## config.mk

```make
export PLATFORM = ihp-sg13g2
export DESIGN_NAME = dlx_control_param
export DESIGN_NICKNAME = d
export VERILOG_FILES = /design/src/rtl/dlx_control_param.sv
export SDC_FILE = /design/constraint.sdc
export NUM_CORES = 1
export LEC_CHECK = 0
export ABC_CLOCK_PERIOD_IN_PS = 5200
export BUFFER_PORTS_ARGS = -buffer_cell sg13g2_buf_2
export CORE_MARGIN = 20
export CORE_UTILIZATION = 25
export DETAILED_ROUTE_END_ITERATION = 16
export PLACE_DENSITY = 0.42
export SLEW_MARGIN = 10
export SYNTH_ARGS = -nofsm -noshare
export SYNTH_HDL_FRONTEND = slang
export SYNTH_SLANG_ARGS = --single-unit
```

## constraint.sdc

```tcl
create_clock -name clk -period 5.2 [get_ports clk]
set_clock_uncertainty 0.15 [all_clocks]
set_input_delay 0.52 -clock clk [delete_from_list [all_inputs] [get_ports clk]]
set_output_delay 0.52 -clock clk [all_outputs]
set_load 0.02 [all_outputs]
```

## src/rtl/dlx_control_param.sv

```systemverilog
// dlx_control_param: multi-cycle DLX control unit covering instruction fetch,
// decode, word load/store and halt, with an optional branch extension.
//
// Optional feature macro: DLX_CTRL_BRANCH_EN
//   defined   -> BEQZ (000100) and J (000010) execute through the BRANCH state
//   undefined -> both opcodes decode as illegal and halt the machine
//
// Ports:
//   clk, reset           clock, asynchronous active-high reset
//   step_en, run_mode    single-step request / free-running enable
//   busy                 memory busy; a transfer completes when mr|mw=1 and busy=0
//   data_in              instruction fetch data
//   gpr_rdata_a          register file read data for gpr_raddr_a
//   mr, mw               registered memory read / write strobes
//   memory_address       fetch address (FETCH) or effective address (otherwise)
//   gpr_raddr_a/_b       rs / rt fields of the instruction register
//   gpr_we, gpr_waddr    register write strobe (load completion) and address
//   pc, sm_state         program counter and state encoding
//   halted, illegal      sticky halt and illegal-opcode flags
module dlx_control_param #(
  parameter int unsigned PC_W   = 10,
  parameter int unsigned ADDR_W = 16
) (
  input  logic              clk,
  input  logic              reset,
  input  logic              step_en,
  input  logic              run_mode,
  input  logic              busy,
  input  logic [31:0]       data_in,
  input  logic [31:0]       gpr_rdata_a,
  output logic              mr,
  output logic              mw,
  output logic [ADDR_W-1:0] memory_address,
  output logic [4:0]        gpr_raddr_a,
  output logic [4:0]        gpr_raddr_b,
  output logic              gpr_we,
  output logic [4:0]        gpr_waddr,
  output logic [PC_W-1:0]   pc,
  output logic [3:0]        sm_state,
  output logic              halted,
  output logic              illegal
);

  localparam int unsigned INSN_W = 32;
  localparam int unsigned OPC_W  = 6;

  localparam logic [OPC_W-1:0] OP_LW   = 6'b100011;
  localparam logic [OPC_W-1:0] OP_SW   = 6'b101011;
  localparam logic [OPC_W-1:0] OP_HALT = 6'b111111;
`ifdef DLX_CTRL_BRANCH_EN
  localparam logic [OPC_W-1:0] OP_BEQZ = 6'b000100;
  localparam logic [OPC_W-1:0] OP_J    = 6'b000010;
`endif

  typedef enum logic [3:0] {
    ST_INIT      = 4'd0,
    ST_FETCH     = 4'd1,
    ST_DECODE    = 4'd2,
    ST_LOAD      = 4'd3,
    ST_STORE     = 4'd4,
    ST_WRITEBACK = 4'd5,
    ST_BRANCH    = 4'd6,
    ST_HALT      = 4'd7
  } state_e;

  state_e              state_q, state_d;
  logic [PC_W-1:0]     pc_q, pc_d;
  logic [INSN_W-1:0]   ir_q, ir_d;
  logic [ADDR_W-1:0]   ea_q, ea_d;
  logic                mr_q, mr_d;
  logic                mw_q, mw_d;
  logic                halted_q, halted_d;
  logic                illegal_q, illegal_d;

  logic [OPC_W-1:0]    opcode;
  logic [31:0]         imm_sext;

  assign opcode   = ir_q[31:26];
  assign imm_sext = {{16{ir_q[15]}}, ir_q[15:0]};

`ifdef DLX_CTRL_BRANCH_EN
  logic [31:0]         jmp_sext;
  assign jmp_sext = {{6{ir_q[25]}}, ir_q[25:0]};
`endif

  // Next-state and registered-output logic
  always_comb begin
    state_d   = state_q;
    pc_d      = pc_q;
    ir_d      = ir_q;
    ea_d      = ea_q;
    mr_d      = mr_q;
    mw_d      = mw_q;
    halted_d  = halted_q;
    illegal_d = illegal_q;

    case (state_q)
      ST_INIT: begin
        if (step_en || run_mode) begin
          state_d = ST_FETCH;
          mr_d    = 1'b1;
        end
      end

      ST_FETCH: begin
        if (!busy) begin
          ir_d    = data_in;
          pc_d    = pc_q + PC_W'(1);
          mr_d    = 1'b0;
          state_d = ST_DECODE;
        end
      end

      ST_DECODE: begin
        ea_d = ADDR_W'(gpr_rdata_a + imm_sext);
        case (opcode)
          OP_LW: begin
            state_d = ST_LOAD;
            mr_d    = 1'b1;
          end
          OP_SW: begin
            state_d = ST_STORE;
            mw_d    = 1'b1;
          end
          OP_HALT: begin
            state_d  = ST_HALT;
            halted_d = 1'b1;
          end
`ifdef DLX_CTRL_BRANCH_EN
          OP_BEQZ, OP_J: begin
            state_d = ST_BRANCH;
          end
`endif
          default: begin
            state_d   = ST_HALT;
            halted_d  = 1'b1;
            illegal_d = 1'b1;
          end
        endcase
      end

      ST_LOAD, ST_STORE: begin
        if (!busy) begin
          mr_d    = 1'b0;
          mw_d    = 1'b0;
          state_d = ST_WRITEBACK;
        end
      end

      // Free-running skips INIT; single-step waits for step_en to drop
      ST_WRITEBACK: begin
        if (run_mode) begin
          state_d = ST_FETCH;
          mr_d    = 1'b1;
        end else if (!step_en) begin
          state_d = ST_INIT;
        end
      end

`ifdef DLX_CTRL_BRANCH_EN
      // pc already points past the branch, offsets are relative to that
      ST_BRANCH: begin
        if (opcode == OP_BEQZ) begin
          if (gpr_rdata_a == 32'd0) begin
            pc_d = pc_q + PC_W'(imm_sext);
          end
        end else begin
          pc_d = pc_q + PC_W'(jmp_sext);
        end
        state_d = ST_WRITEBACK;
      end
`endif

      ST_HALT: begin
        mr_d     = 1'b0;
        mw_d     = 1'b0;
        halted_d = 1'b1;
      end

      default: begin
        state_d = ST_INIT;
        mr_d    = 1'b0;
        mw_d    = 1'b0;
      end
    endcase
  end

  // State and output registers; reset drops strobes immediately
  always_ff @(posedge clk or posedge reset) begin
    if (reset) begin
      state_q   <= ST_INIT;
      pc_q      <= '0;
      ir_q      <= '0;
      ea_q      <= '0;
      mr_q      <= 1'b0;
      mw_q      <= 1'b0;
      halted_q  <= 1'b0;
      illegal_q <= 1'b0;
    end else begin
      state_q   <= state_d;
      pc_q      <= pc_d;
      ir_q      <= ir_d;
      ea_q      <= ea_d;
      mr_q      <= mr_d;
      mw_q      <= mw_d;
      halted_q  <= halted_d;
      illegal_q <= illegal_d;
    end
  end

  // Address mux: pc during fetch, effective address everywhere else
  always_comb begin
    memory_address = ea_q;
    if (state_q == ST_FETCH) begin
      memory_address = ADDR_W'(pc_q);
    end
  end

  assign gpr_raddr_a = ir_q[25:21];
  assign gpr_raddr_b = ir_q[20:16];
  assign gpr_waddr   = ir_q[20:16];
  assign gpr_we      = (state_q == ST_LOAD) && !busy && (ir_q[20:16] != 5'd0);

  assign mr       = mr_q;
  assign mw       = mw_q;
  assign pc       = pc_q;
  assign sm_state = 4'(state_q);
  assign halted   = halted_q;
  assign illegal  = illegal_q;

endmodule

```

Yosys cells after proc, flatten, opt, wreduce, memory -nomap -nowiden --
Cells that the tools add are included.
Word-level totals: word-level logic and storage cells 67, memories kept 0, output and inout bits 50, bits in writable memories 0, latch bits 0, input port bits 69, register bits after elaboration 66, bits in read-only memories 0
Operators by class: bitwise gates (word level) 4, order comparisons 0, reductions and logical operators 18, multiplexer cells 17, $add $sub $neg 2, $mul 0, equal/unequal tests 18, div/mod/pow operators 0, shift operators 0
Operators by type and width (number):
- case mux 4 bit (6 select lines) | 1
- two-way mux 4 bit | 5
- == test 6 bit (second input constant) | 3
- adder 16 bit | 1
- two-way mux 16 bit | 1
- != test 2 bit (second input constant) | 8
- == test 4 x 3 -> 1 bit (second input constant) | 3
- adder 10 x 1 -> 10 bit (second input constant) | 1
- OR reduction 3 bit | 3
- == test 4 x 2 -> 1 bit (second input constant) | 2
- two-way mux 1 bit | 6
- case mux 3 bit (2 select lines) | 1
- AND reduction 2 bit | 3
- AND reduction 5 bit | 1
- nonzero test 5 bit | 1
- == test 4 x 1 -> 1 bit (second input constant) | 1
- zero test 4 bit | 1
- inverter 1 bit | 4
- case mux 1 bit (4 select lines) | 1
- AND reduction 4 bit | 1
- OR reduction 2 bit | 2
- != test 3 bit (second input constant) | 1
- case mux 1 bit (3 select lines) | 1
- AND reduction 3 bit | 1
- 5 further kinds | 6

Longest topological paths before layout --
Gate-level depths: netlist of run 1.
depth in word-level cells 4, mapped depth 10

Worst setup path after synthesis of run 1 --
No wires, ideal clock.
kind input to register, start point input gpr_rdata_a[1], end point register ea_q[14], path buffers 0, arrival 1772 ps, stages 10, slack 3150 ps, path through a22oi_1 o21ai_1 a21o_2 nand4_1 nand4_1 nand2_1 and3_1 or4_1 xnor2_1 o21ai_1
On the way: longest elaborated chain between the ends 1
RTL lines:
- start: declaration | line 30 | input logic [31:0] gpr_rdata_a,
- adder 16 bit | line 115 | ea_d = ADDR_W'(gpr_rdata_a + imm_sext);
- end signal: assignment | line 194 | ea_q <= '0;
- end signal: assignment | line 203 | ea_q <= ea_d;
- end: declaration | line 69 | logic [ADDR_W-1:0] ea_q, ea_d;
Every way passes these cells. A chain may end at the register's enable or synchronous reset.

Final worst setup path of run 1 --
start point register state_q[0] (netlist: sm_state[0]), end point output memory_address[8]
On the way: longest elaborated chain between the ends 2
RTL lines:
- start: declaration | line 66 | state_e state_q, state_d;
- start signal: assignment | line 200 | state_q <= state_d;
- == test 4 x 1 -> 1 bit | line 214 | if (state_q == ST_FETCH) begin
- two-way mux 16 bit | line 214
- end: declaration | line 33 | output logic [ADDR_W-1:0] memory_address,
Every way passes these cells.

==> results_dict.tcl, run 1 <==
set metrics [dict create \
    max_freq_mhz 407 \
    final_util_pct 32.2 \
    rows 42 \
    start_kind "register" \
    final_nets 561 \
    syn_inst 377 \
    status "finished with violations" \
    syn_area_mm2 0.00655 \
    post_drt_wl_per_cell_um 28.8 \
    n_antenna_cell 0 \
    postCtsHoldBufs 0 \
    place_hpwl_um 11700 \
    maxCapViolCount 0 \
    violations "max-fanout violations" \
    overflow 0 \
    fin_crit_ns 2.46 \
    critical_path_arrival_ns 1.79 \
    drv_fanout 1 \
    syn_avg_cell_area_um2 17.4 \
    cts_resized 0 \
    ios 119 \
    ys.warnings.count 1 \
    hold_viol_final 0 \
    grt_pass1_wl_um 22200 \
    antenna_found_initial 0 \
    cts_made_buffers 17 \
    ys_seq_elements 65 \
    cts_root_buf "buf_8" \
    route.metal3.wl_um 6800 \
    coreArea_mm2 0.0256 \
    rsz0062_at_grt "false" \
    cp-startpoint "sm_state[0]" \
    slew_headroom_pct 74.5 \
    period_share_pct 47.3 \
    crit_type "reg2out" \
    r2r_start "sm_state[0]" \
    end_kind "primary output" \
    wl_um 14500 \
    start_util_pct 25.6 \
    required_ns 4.53 \
    clk_pin_slew_ns 0.03 \
    drive_above_1_share_pct 24.4 \
    clockBufferDepth 2 \
    gp_congestion 0.556 \
    cts_tree "built" \
    metal4_wirelength_um 112 \
    cts.sinks 65 \
    drt_iter0_drc 80 \
    grt_usage_pct 4.88 \
    grt_pass1_vias 3205 \
    cp_max_fo 8 \
    setup_tns_ns 0 \
    vdd_drop_max_mv 4.04 \
    grt_max_degree 17 \
    setup_viol 0 \
    dieWidth_um 202 \
    cts_setup_buffers 0 \
    io_buffers 101 \
    wirelength_metal2_um 7630 \
    tightest_slew_ns 0.639 \
    drtAntennaViolNets 0 \
    vias 2882 \
    synth_cell_types 31 \
    finalMaxSlewViolations 0 \
    syn_nets 446 \
    syn_to_final_growth_pct 26.0 \
    ys_seq_area_share_pct 48.6 \
    htreeDepth 4 \
    drc 0 \
    firstDrtPassIters 4 \
    hold_start "ea_q[13]" \
    nWellTaps 0 \
    post_drt_via_cell_ratio 5.71 \
    die-area_mm2 0.0408 \
    dieHeight_um 202 \
    insertion_delay_ns 0.30 \
    p_leak_nw 1130 \
    worstHoldPathType "reg2reg" \
    p_per_area_mw_per_mm2 317 \
]
[cells by family (layout without fill, tap and decap cells)]
family	count (synthesis)	after routing	share of synthesized area, %
xor+xnor	40	40	8.86
compound gates	66	66	10.1
other cells	1	1	0.111
buf+inv	39	167	4.13
simple gates	124	124	16.5
mux	42	42	11.7
flops	65	65	48.6
[synthesized netlist by cell type]
| master | count | share of area (%) |
|---|---|---|
| a21o_1 | 8 | 1.6 |
| buf_1 | 24 | 2.7 |
| mux2_1 | 41 | 11 |
| or2_1 | 5 | 0.69 |
| nor3_1 | 7 | 0.97 |
| a21o_2 | 2 | 0.44 |
| mux2_2 | 1 | 0.30 |
| nor4_1 | 5 | 0.83 |
| and4_1 | 1 | 0.22 |
| inv_1 | 11 | 0.91 |
| nor2_1 | 25 | 2.8 |
| tielo | 1 | 0.11 |
| a21oi_1 | 18 | 2.5 |
| or4_1 | 1 | 0.22 |
| nand3_1 | 9 | 1.2 |
| and3_1 | 5 | 0.97 |
| a221oi_1 | 3 | 0.66 |
| buf_2 | 4 | 0.55 |
| o21ai_1 | 30 | 4.2 |
| and2_1 | 8 | 1.1 |
| nor2_2 | 1 | 0.17 |
| nor2b_1 | 10 | 1.4 |
| nand4_1 | 6 | 1.0 |
| nor2b_2 | 1 | 0.19 |
| nand2b_1 | 6 | 0.83 |
| nand3b_1 | 2 | 0.39 |
| nand2_1 | 32 | 3.5 |
| a22oi_1 | 5 | 0.83 |
| xnor2_1 | 27 | 6.0 |
| xor2_1 | 13 | 2.9 |
| dfrbpq_1 | 65 | 49 |
[worst max-delay path, stage by stage (launching register included)]
cell      delay [ns]
dfrbpq_1        0.23
inv_1           0.13
nor3_1          0.24
buf_1           0.24
buf_1           0.29
mux2_1          0.25
buf_2           0.11
[power by group]
part	internal (mW)	switching, mW
sequential	0.987	0.121
combinational	0.408	0.435
clock	0.468	0.195
total	1.86	0.751
[sequential cells by signal (all words and copies together), names as in the netlist]
register  count
ea_q         16
sm_state      3
mr            1
mw            1
illegal       1
halted        1
ir_q         32
pc           10
[through the flow]
| stage | instance area, um^2 | worst slack [ns] | power (mW) | cells | hold WS [ns] |
|---|---|---|---|---|---|
| after floorplan | 6550 | 3.15 | 1.71 | 377 | 0.110 |
| after global placement | 7430 | 2.70 | 1.97 | 473 | 0.124 |
| after detailed placement | 7430 | 2.65 | 1.97 | 473 | 0.125 |
| after CTS | 8260 | 2.65 | 2.65 | 505 | 0.134 |
| after global routing | 8260 | 2.48 | 2.77 | 505 | 0.149 |
| final | 8260 | 2.74 | 2.62 | 505 | 0.129 |
[layer usage]
metal   global-route usage [%]  up-vias  part of all wire (%)
Metal3                    8.26       12                    47
Metal1                       -     1587                     -
Metal2                    11.6     1283                    52
Metal4                       0        0                  0.77
Metal5                       0        -                     0
[cells in the final DEF (no fill, tap or decap), types with 6 or more instances in the layout]
master,synthesis,routed
nor2b_1,10,10
mux2_1,41,41
nand2_1,32,32
a21oi_1,18,18
inv_1,11,26
nand3_1,9,9
buf_2,4,101
buf_1,24,23
xor2_1,13,13
xnor2_1,27,27
nor3_1,7,7
nor2_1,25,25
a21o_1,8,8
o21ai_1,30,30
dfrbpq_1,65,65
nand4_1,6,6
buf_16,0,16
and2_1,8,8
nand2b_1,6,6
[worst paths after layout]
path	end	slack [ns]	cells past startpoint
min in group asynchronous	ir_q[1]	0.39	2
max reg2reg	pc[9]	2.75	8
min	ea_q[13]	0.13	2
max	memory_address[8]	2.74	6
min reg2reg	ea_q[13]	0.13	2
max in group asynchronous	ir_q[18]	3.88	5
[layout make-up]
| type | count | area, um^2 |
|---|---|---|
| Clock inverter | 15 | 81.6 |
| Multi-Input combinational cell | 272 | 3090 |
| Inverter | 11 | 59.9 |
| Sequential cell | 65 | 3180 |
| Tie cell | 1 | 7.26 |
| Timing Repair Buffer | 124 | 1080 |
| Clock buffer | 17 | 749 |
| Fill cell | 1731 | 17300 |
Power figures use the tool's default switching activity.
==> run 2, diff against run 1 <==
--- a/config.mk
+++ b/config.mk
@@ -5,7 +5,7 @@
 export SDC_FILE = /design/constraint.sdc
 export NUM_CORES = 1
 export LEC_CHECK = 0
-export ABC_CLOCK_PERIOD_IN_PS = 5200
+export ABC_CLOCK_PERIOD_IN_PS = 2600
 export BUFFER_PORTS_ARGS = -buffer_cell sg13g2_buf_2
 export CORE_MARGIN = 20
 export CORE_UTILIZATION = 25
==> constraint.sdc (replaced) <==
create_clock -name clk -period 2.6 [get_ports clk]
set_clock_uncertainty 0.15 [all_clocks]
set_input_delay 0.26 -clock clk [delete_from_list [all_inputs] [get_ports clk]]
set_output_delay 0.26 -clock clk [all_outputs]
set_load 0.02 [all_outputs]
==> results_dict.tcl, run 2 (same netlist as run 1, synthesis figures left out) <==
set metrics [dict create \
    status "finished with violations" \
    violations "max-fanout violations" \
    post_drt_wl_per_cell_um 27.7 \
    pre_cts_ws_ns 0.438 \
    mostFrequentLayoutCells "buf_2 (102), dfrbpq_1 (65), mux2_1 (41), nand2_1 (32), dlygate4sd3_1 (31)" \
    place_hpwl_um 11800 \
    cts_made_buffers 17 \
    max_freq_mhz 471 \
    p_per_area_mw_per_mm2 599 \
    ff2ff_path_depth 10 \
    largest_reg_flops 32 \
    syn_to_final_growth_pct 34.1 \
    setup_tns_ns 0 \
    cp_max_fo 7 \
    gp_congestion 0.555 \
    p_leak_nw 1110 \
    start_util_pct 25.6 \
    firstDrtPassIters 5 \
    insertion_delay_ns 0.30 \
    stdcell_area_mm2 0.00879 \
    hold_viol_final 0 \
    drt_iter0_drc 98 \
    stdcell_count 539 \
    finalMaxSlewViolations 0 \
    htreeDepth 4 \
    n_antenna_cell 0 \
    grt_max_degree 17 \
    place_inst 476 \
    coreArea_mm2 0.0256 \
    worstHoldPathType "in2reg" \
    cts_tree "built" \
    required_ns 2.19 \
    largest-register "ir_q" \
    cts_root_buf "buf_8" \
    drtAntennaViolNets 0 \
    antenna_found_initial 0 \
    total_power_mw 5.26 \
    seq_area_mm2 0.00318 \
    critical_path_arrival_ns 1.72 \
    setup_viol 0 \
    grt_pass1_vias 3232 \
    post_drt_via_cell_ratio 5.63 \
    vias 3037 \
    final_common_cell "buf_2" \
    nWellTaps 0 \
    grt_pass1_wl_um 22500 \
    grt_usage_pct 5.03 \
    ios 119 \
    overflow 0 \
    rsz0062_at_grt "false" \
    dieHeight_um 202 \
    slew_headroom_pct 85.0 \
    wl_um 14900 \
    rows 42 \
    cts_setup_buffers 0 \
    dpl_cell_area_mm2 0.00745 \
    final_nets 595 \
    clk_pin_slew_ns 0.03 \
    worstHoldPathCells 2 \
    multiInputGateArea_mm2 0.00309 \
    crit_type "reg2out" \
    drv_fanout 1 \
    period_share_pct 81.7 \
    drc 0 \
    dieWidth_um 202 \
    hold_slack_ns 0.00706 \
    clockBufferDepth 2 \
    start_kind "register" \
    cts.sinks 65 \
    drive_above_1_share_pct 23.0 \
    final_util_pct 34.3 \
    vdd_drop_max_mv 4.68 \
    fin_crit_ns 2.13 \
    maxCapViolCount 0 \
    fillers 1681 \
    setup_ws_ns 0.475 \
    end_kind "primary output" \
    die-area_mm2 0.0408 \
    tightest_slew_ns 0.376 \
    io_buffers 101 \
]
## run 2: power by group
part / switching (mW) / internal (mW) / total [mW]
Combinational: 0.885 / 0.844 / 1.73
Clock: 0.386 / 0.937 / 1.32
Sequential: 0.232 / 1.97 / 2.21
Total: 1.50 / 3.75 / 5.26
## run 2: repair_timing
item / 4_1_cts / 5_1_grt
endpoints found under the hold margin: 30 / 1
endpoints found under the setup margin: 0 / 0
hold buffers: 30 / 1
gates resized for setup: 0 / 0
## run 2: worst max-delay path: stages (launching register included)
cell      delay [ns]
dfrbpq_1        0.22
inv_1           0.12
nor3_1          0.14
buf_1           0.19
buf_1           0.19
buf_1           0.23
mux2_1          0.22
buf_2           0.11
## run 2: path summary, 6_finish.rpt
check	from	end	slack, ns
max in group asynchronous	reset	ea_q[13]	1.56
worst max-delay path	sm_state[0]	memory_address[3]	0.47
worst min register to register	ea_q[13]	ea_q[13]	0.13
min in group asynchronous	reset	ir_q[2]	0.11
worst min-delay path	data_in[7]	ir_q[7]	0.007
worst max register to register	ir_q[1]	ea_q[14]	0.56
## run 2: metal layers
layer,global-route usage (%),share of wire [%],wire (um)
Metal5,0,0,0
Metal4,0.0646,1.2,178
Metal3,8.41,46,6840
Metal2,12.1,53,7890
## run 2: final cells by class
type / instances / area share (%)
Clock buffer: 17 / 8.53
Sequential cell: 65 / 36.2
Multi-Input combinational cell: 272 / 35.2
Clock inverter: 15 / 0.929
Tie cell: 1 / 0.0826
Timing Repair Buffer: 158 / 18.4
Inverter: 11 / 0.681
